File: src/rtl/channel_select.sv
// Channel selector for an interleaved channelizer stream: tracks frame alignment,
// extracts the channel chosen by sel once per frame, and flags alignment faults.
module channel_select #(
  parameter int N     = 16,
  parameter int LOGN  = 4,
  parameter int WDTH  = 32,
  parameter int MWDTH = 1
) (
  input  logic             clk,
  input  logic             rst_n,
  input  logic [WDTH-1:0]  in_data,
  input  logic             in_nd,
  input  logic [MWDTH-1:0] in_m,
  input  logic             in_first,
  input  logic             in_error,
  input  logic [LOGN-1:0]  sel,
  output logic [WDTH-1:0]  out_data,
  output logic             out_nd,
  output logic [MWDTH-1:0] out_m,
  output logic             locked,
  output logic             error
);

  typedef enum logic [0:0] {
    SEARCH = 1'b0,
    LOCKED = 1'b1
  } state_t;

  localparam logic [LOGN-1:0] LAST_IDX = LOGN'(N - 1);

  state_t            state_r, state_nxt_s;
  logic [LOGN-1:0]   count_r, count_nxt_s;
  logic [LOGN-1:0]   active_sel_r, active_sel_nxt_s;
  logic [LOGN-1:0]   idx_s;
  logic              accept_s;
  logic              emit_s;
  logic              err_set_s;

  logic [WDTH-1:0]   out_data_r;
  logic              out_nd_r;
  logic [MWDTH-1:0]  out_m_r;
  logic              locked_r;
  logic              error_r;

  // Next-state, sample index and fault decode for one accepted input beat.
  always_comb begin
    state_nxt_s      = state_r;
    count_nxt_s      = count_r;
    active_sel_nxt_s = active_sel_r;
    idx_s            = count_r;
    accept_s         = 1'b0;
    err_set_s        = in_error;
    if (in_nd) begin
      case (state_r)
        SEARCH: begin
          if (in_first) begin
            active_sel_nxt_s = sel;
            idx_s            = {LOGN{1'b0}};
            count_nxt_s      = LOGN'(1);
            accept_s         = 1'b1;
            state_nxt_s      = LOCKED;
          end else begin
            accept_s = 1'b0;
          end
        end
        LOCKED: begin
          if (in_first) begin
            // An early marker is a fault but still restarts the frame here.
            if (count_r != {LOGN{1'b0}}) begin
              err_set_s = 1'b1;
            end else begin
              err_set_s = in_error;
            end
            active_sel_nxt_s = sel;
            idx_s            = {LOGN{1'b0}};
            count_nxt_s      = LOGN'(1);
            accept_s         = 1'b1;
          end else if (count_r == {LOGN{1'b0}}) begin
            err_set_s   = 1'b1;
            count_nxt_s = {LOGN{1'b0}};
            state_nxt_s = SEARCH;
          end else begin
            idx_s       = count_r;
            count_nxt_s = (count_r == LAST_IDX) ? {LOGN{1'b0}} : count_r + LOGN'(1);
            accept_s    = 1'b1;
          end
        end
        default: begin
          state_nxt_s = SEARCH;
          count_nxt_s = {LOGN{1'b0}};
        end
      endcase
    end else begin
      accept_s = 1'b0;
    end
  end

  // Frame starts compare against the freshly latched selection.
  assign emit_s = accept_s && (idx_s == active_sel_nxt_s);

  // Alignment tracking registers.
  always_ff @(posedge clk or negedge rst_n) begin
    if (!rst_n) begin
      state_r      <= SEARCH;
      count_r      <= {LOGN{1'b0}};
      active_sel_r <= {LOGN{1'b0}};
      locked_r     <= 1'b0;
    end else begin
      state_r      <= state_nxt_s;
      count_r      <= count_nxt_s;
      active_sel_r <= active_sel_nxt_s;
      locked_r     <= (state_nxt_s == LOCKED);
    end
  end

  // Output sample registers; data and metadata hold between pulses.
  always_ff @(posedge clk or negedge rst_n) begin
    if (!rst_n) begin
      out_data_r <= {WDTH{1'b0}};
      out_m_r    <= {MWDTH{1'b0}};
      out_nd_r   <= 1'b0;
    end else begin
      out_nd_r <= emit_s;
      if (emit_s) begin
        out_data_r <= in_data;
        out_m_r    <= in_m;
      end
    end
  end

  // Sticky fault flag.
  always_ff @(posedge clk or negedge rst_n) begin
    if (!rst_n) begin
      error_r <= 1'b0;
    end else begin
      error_r <= error_r | err_set_s;
    end
  end

  assign out_data = out_data_r;
  assign out_nd   = out_nd_r;
  assign out_m    = out_m_r;
  assign locked   = locked_r;
  assign error    = error_r;

endmodule

File: config.mk
export PLATFORM = ihp-sg13g2
export DESIGN_NAME = channel_select
export DESIGN_NICKNAME = d
export VERILOG_FILES = /design/src/rtl/channel_select.sv
export SDC_FILE = /design/constraint.sdc
export NUM_CORES = 1
export LEC_CHECK = 0
export BUFFER_PORTS_ARGS = -buffer_cell sg13g2_buf_1
export CAP_MARGIN = 20
export CELL_PAD_IN_SITES_DETAIL_PLACEMENT = 1
export CELL_PAD_IN_SITES_GLOBAL_PLACEMENT = 1
export CORE_UTILIZATION = 45
export CTS_BUF_LIST = sg13g2_buf_8
export CTS_CLUSTER_SIZE = 4
export DETAILED_ROUTE_END_ITERATION = 10
export GPL_TIMING_DRIVEN = 0
export PLACE_DENSITY_LB_ADDON = 0.1
export SLEW_MARGIN = 20
export SYNTH_ARGS = -nofsm -noshare
export SYNTH_HDL_FRONTEND = slang
export SYNTH_SLANG_ARGS = --single-unit
File: constraint.sdc
create_clock -name clk -period 3.1 [get_ports clk]
set_input_delay 0 -clock clk [delete_from_list [all_inputs] [get_ports clk]]
set_output_delay 0 -clock clk [all_outputs]
set_load 0.01 [all_outputs]
==> flow_summary.yaml, run 1 <==
power:
  pwr_density_cell_nw_per_um2: 455
  leakagePower_nw: 192
  max-vdd-ir-drop_uv: 2400
  finalPower_mw: 1.98
detailed_routing:
  route.detailed.drc: 0
  vias_per_cell: 5.49
  ant_nets: 0
  topRoutingLayerUsed: "Metal3"
  dr_wl_metal3_um: 3070
  metal2_length_um: 3760
  dr.pass1.iters: 4
  wl_per_cell_um: 29.8
  routed_wl_um: 6820
  drtIter0Drc: 34
  dr_wl_metal4_um: 0
  vias: 1257
sta:
  setup_tns_ns: 0
  setup_viol: 0
  slew_viol_final: 0
  drv_fanout: 0
  period_minus_slack_ns: 1.53
  hold_viol_final: 0
  min_period_over_period: 0.495
  finalClockSkew_ns: 0.00193
  slew_headroom: 0.877
  tightestPinTransition_ns: 0.308
  holdWs_ns: 0.0114
  fmax_mhz: 652
  rsz0062_at_grt: "no"
floorplanning:
  initial_utilization: 0.476
  nWellTaps: 0
  die_width_um: 123
  fp.dieH_um: 123
  coreArea_um2: 7260
  dieArea_um2: 15000
  row_count: 22
  ios: 78
global_routing:
  track_usage: 0.0651
  grt_max_degree: 9
  grt.overflow.total: 0
  grt_pass1_wl_um: 10500
  antenna_found_initial: 0
  grt_pass1_vias: 1467
layout:
  layout-drive-gt1-share: 0.100
  area_growth_pct: 25.7
  fillers: 449
  n_antenna_cell: 0
  final_nets: 269
synthesis:
  synth_area_per_cell_um2: 27.2
  synth_area_um2: 3460
  synth_cell_type_count: 24
  syn_nets: 169
  ys_ff_latch: 44
  synthCells: 127
  ys_seq_area_frac: 0.623
  synth-warning-count: 1
setup_path:
  crit_slowest_cell: "mux2_1"
  slowest_delay_ns: 0.22
  critPathLaunchType: "flop"
  path_delay_family: "buffers and inverters"
  cp-end-kind: "flop"
  required_ns: 3.15
  critical_path.cell_chain: "buf_8, buf_1, nor4_2, nor2_1, a22oi_1, buf_8, buf_16, buf_1, mux2_1"
  crit_type: "flop to flop"
  arrival_ns: 1.58
  crit_buf_inv: 5
  cp_max_fo: 8
clock_tree:
  cts_buffers: 9
  path_clk_slew_ns: 0.03
  cts_buffer_depth: 2
  cts.sinks: 44
  cts_root_buf: "buf_8"
  clk_latency_ns: 0.17
  cts_tree: "done"
  ctsResizeCount: 0
  postCtsSetupBuffers: 0
  htreeDepth: 3
worst_hold_path:
  hold_path.class: "primary input to flop"
place:
  gp_congestion: 0.552
  port_buffers: 76
  post-dp-hpwl_um: 5510
run_status:
  run_status: "complete, no violations"
run:
  drv_cap: 0
worst paths after layout:
path / from / to / slack [ns] / cells past startpoint
worst max-delay path: count_r[0] / out_data[11] / 1.57 / 9
worst min register to register: out_data[2] / out_data[2] / 0.31 / 1
worst min-delay path: in_error / error / 0.01 / 3
max in group asynchronous: rst_n / out_data[20] / 2.47 / 4
min in group asynchronous: rst_n / out_data[28] / 0.27 / 3
worst max register to register: count_r[0] / out_data[11] / 1.57 / 9
tightest hold or removal path, stage by stage:
cell	delay [ns]
buf_1	0.05
nor2_1	0.03
o21ai_1	0.04
stage by stage:
stage                     utilization  instances  setup slack (ns)  instance area, µm²
after floorplan                     -        127              2.10                3460
after global placement          0.552        203              1.85                4010
after detailed placement        0.564        215              1.58                4100
after CTS                       0.598        229              1.56                4350
after global routing            0.598        229              1.45                4350
final                           0.598        229              1.57                4350
cells in the final DEF (no fill, tap or decap), types with 2 or more instances in the layout:
master / synthesis / routed
a21oi_1: 2 / 2
and2_1: 2 / 2
buf_1: 0 / 88
buf_16: 3 / 3
buf_8: 3 / 12
dfrbpq_1: 44 / 44
inv_1: 3 / 7
mux2_1: 33 / 33
mux2_2: 4 / 4
nand2_1: 4 / 4
nor2_1: 3 / 3
nor3_1: 3 / 3
nor4_2: 2 / 2
o21ai_1: 7 / 7
xor2_1: 4 / 4
cell type report:
type | instances | area (µm²) | share of cell area
Clock buffer | 9 | 212 | 0.0488
Buffer | 6 | 207 | 0.0476
Timing Repair Buffer | 89 | 655 | 0.151
Multi-Input combinational cell | 74 | 1080 | 0.248
Inverter | 3 | 16.3 | 0.00376
Sequential cell | 44 | 2160 | 0.496
Clock inverter | 4 | 21.8 | 0.00501
registers in the layout, summed over array words and instances (netlist names):
register	flops
active_sel_r	4
count_r	4
error	1
locked	1
out_data	32
out_m	1
out_nd	1
kinds of logic (layout without fill, tap and decap cells):
family                 Yosys count  in the layout  synth area share
AO/OA/AOI/OAI                   11             11            0.0304
XOR/XNOR                         5              5            0.0210
buffers and inverters            9            111            0.0645
flip-flops                      44             44             0.623
multiplexers                    37             37             0.196
AND/OR/NAND/NOR                 21             21            0.0645
synth_stat cells, drive strengths merged:
cell    number  share of area
a21o         1         0.0037
a21oi        2         0.0052
a22oi        1         0.0031
and2         2         0.0052
and3         1         0.0037
buf          6          0.060
dfrbpq      44           0.62
inv          3         0.0047
mux2        37           0.20
nand2        5          0.012
nand2b       1         0.0026
nand3b       1         0.0037
nand4        1         0.0031
nor2         3         0.0063
nor3         4          0.013
nor4         3          0.016
o21ai        7          0.018
xnor2        1         0.0042
xor2         4          0.017
repair_timing:
item                                    CTS  global route
endpoints found under the setup margin    0             0
endpoints found under the hold margin     1             0
hold buffers                              1             0
where the power goes:
group	internal (mW)	total (mW)	switching, mW
registers	1.10	1.19	0.0900
clock network	0.217	0.361	0.144
logic	0.237	0.432	0.195
total	1.55	1.98	0.429
metal layers:
| metal | global-route usage | up-vias |
|---|---|---|
| Metal3 | 0.107 | 0 |
| Metal1 | - | 685 |
| Metal2 | 0.159 | 572 |
| Metal4 | 0 | 0 |
| Metal5 | 0 | - |
(Power assumes the default switching activity.)
==> run 2: changes to the inputs <==
Settings changed: CORE_UTILIZATION 45 to 42.
Clock period 3.1 ns to 1.5 ns, I/O delays scaled along.
==> run 2 against run 1 <==
Final area is 0.54% higher. Via count is 0.16% lower. Register-to-register slack got worse by 1.4 ns. Die area grew 5.1%. First-iteration DRC count grew 29%. Largest cell class unchanged.
==> flow_summary.yaml, run 2 (same netlist as run 1, synthesis figures left out) <==
run_status:
  run_status: "complete, no violations"
setup_path:
  r2r-end: "out_data[11]"
  arrival_ns: 1.43
  slowest_delay_ns: 0.20
  cp-end-kind: "flop"
  r2r_start: "count_r[0]"
  rrSetupSlack_ns: 0.12
  reg2reg_depth: 9
  crit_slowest_cell: "mux2_1"
  crit_buf_inv: 5
  critPathLaunchType: "flop"
  critical_path.cell_chain: "buf_8, buf_2, xor2_1, nor4_2, a22oi_1, buf_8, buf_16, buf_2, mux2_1"
  crit_type: "flop to flop"
  cp_max_fo: 8
  required_ns: 1.55
  path_delay_family: "buffers and inverters"
sta:
  setup_viol: 0
  slew_viol_final: 0
  drv_fanout: 0
  hold_viol_final: 0
  min_period_over_period: 0.919
  period_minus_slack_ns: 1.38
  tightestPinTransition_ns: 0.302
  fmax_mhz: 725
  setup_tns_ns: 0
  slew_headroom: 0.879
  finalClockSkew_ns: 0.00224
  rsz0062_at_grt: "no"
  holdWs_ns: 0.0158
global_routing:
  grt_max_degree: 9
  track_usage: 0.0631
  grt_pass1_wl_um: 10400
  grt_pass1_vias: 1464
  antenna_found_initial: 0
  grt.overflow.total: 0
clock_tree:
  cts_buffers: 9
  cts_tree: "done"
  cts_root_buf: "buf_8"
  cts.sinks: 44
  cts_buffer_depth: 2
  path_clk_slew_ns: 0.03
  clk_latency_ns: 0.17
  htreeDepth: 3
  postCtsSetupBuffers: 0
floorplanning:
  nWellTaps: 0
  fp.dieH_um: 126
  initial_utilization: 0.441
  ios: 78
  dieArea_um2: 15800
  die_width_um: 126
  row_count: 23
  coreArea_um2: 7850
layout:
  largest_reg_flops: 32
  final_cell_mix: "buf_1, dfrbpq_1, mux2_1"
  final_common_cell: "buf_1"
  area_growth_pct: 26.4
  final_nets: 270
  n_antenna_cell: 0
  layout-drive-gt1-share: 0.117
  utilization: 0.557
  fillers: 490
run:
  drv_cap: 0
detailed_routing:
  ant_nets: 0
  wl_per_cell_um: 30.2
  vias_per_cell: 5.46
  route.detailed.drc: 0
  dr.pass1.iters: 3
  dr_wl_metal3_um: 2990
  dr_wl_metal4_um: 3
  drtIter0Drc: 44
  vias: 1255
  routed_wl_um: 6950
  topRoutingLayerUsed: "Metal4"
  metal2_length_um: 3960
power:
  max-vdd-ir-drop_uv: 7030
  power.switching_mw: 0.881
  switching_share: 0.215
  p_int_mw: 3.21
  p_comb_frac: 0.218
  pwr_density_cell_nw_per_um2: 935
  clkPwrFrac: 0.181
  seqPwrFrac: 0.601
  leakagePower_nw: 228
worst_hold_path:
  hold_path.class: "primary input to flop"
  min_path_cells: 2
  holdCritStartpoint: "in_data[17]"
  min_to: "out_data[17]"
place:
  port_buffers: 76
  post-dp-hpwl_um: 5670
  gp_congestion: 0.532
-- run 2: changes by cell type in the layout (fill, tap and decap cells not counted) --
cell	before	now
dlygate4sd3_1	1	2
buf_2	0	4
buf_1	88	84
-- run 2: metrics by stage --
step                cell area (µm²)  cells  setup slack [ns]  power [mW]
floorplan                      3460    127             0.496        2.96
global placement               4010    203             0.240        3.33
detailed placement             4100    215           -0.0448        3.38
CTS                            4370    230            0.0317        4.14
global route                   4370    230            0.0268        4.29
finish                         4370    230             0.121        4.09
-- run 2: repair_timing --
item                                    4_1_cts  5_1_grt
gates resized for setup                       3        1
hold endpoints to repair                      2        0
hold buffers                                  2        0
endpoints found under the setup margin       23       23
-- run 2: power groups by stage --
stage,clock (mW),combinational [mW],sequential (mW)
2_1_floorplan,0,0.433,2.52
3_3_place_gp,0,0.875,2.45
3_5_place_dp,0,0.910,2.47
4_1_cts,0.759,0.913,2.47
5_1_grt,0.804,0.982,2.51
6_report,0.742,0.891,2.46
-- run 2: cell type report --
| class | count | area (µm²) | area share |
|---|---|---|---|
| clock buffers | 9 | 212 | 0.0486 |
| plain buffers | 6 | 207 | 0.0473 |
| inverters | 3 | 16.3 | 0.00374 |
| clock inverters | 4 | 21.8 | 0.00498 |
| flip-flops and latches | 44 | 2160 | 0.493 |
| multi-input cells | 74 | 1080 | 0.247 |
| repair buffers | 90 | 679 | 0.155 |
-- run 2: how the worst max path moves through the flow --
stage	startpoint	end	slack, ns	cells after the start
6_report	count_r[0]	out_data[11]	0.12	9
5_1_grt	count_r[0]	out_data[21]	0.03	9
4_1_cts	count_r[0]	out_data[21]	0.03	9
3_5_place_dp	count_r[0]	out_data[21]	-0.04	9
3_3_place_gp	rst_n	error	0.24	1
2_1_floorplan	locked	out_data[10]	0.50	6
-- run 2: routing by layer --
metal | track usage | vias up
Metal2 | 0.167 | 565
Metal4 | 0 | 0
Metal3 | 0.0945 | 2
Metal1 | - | 688
Metal5 | 0 | -
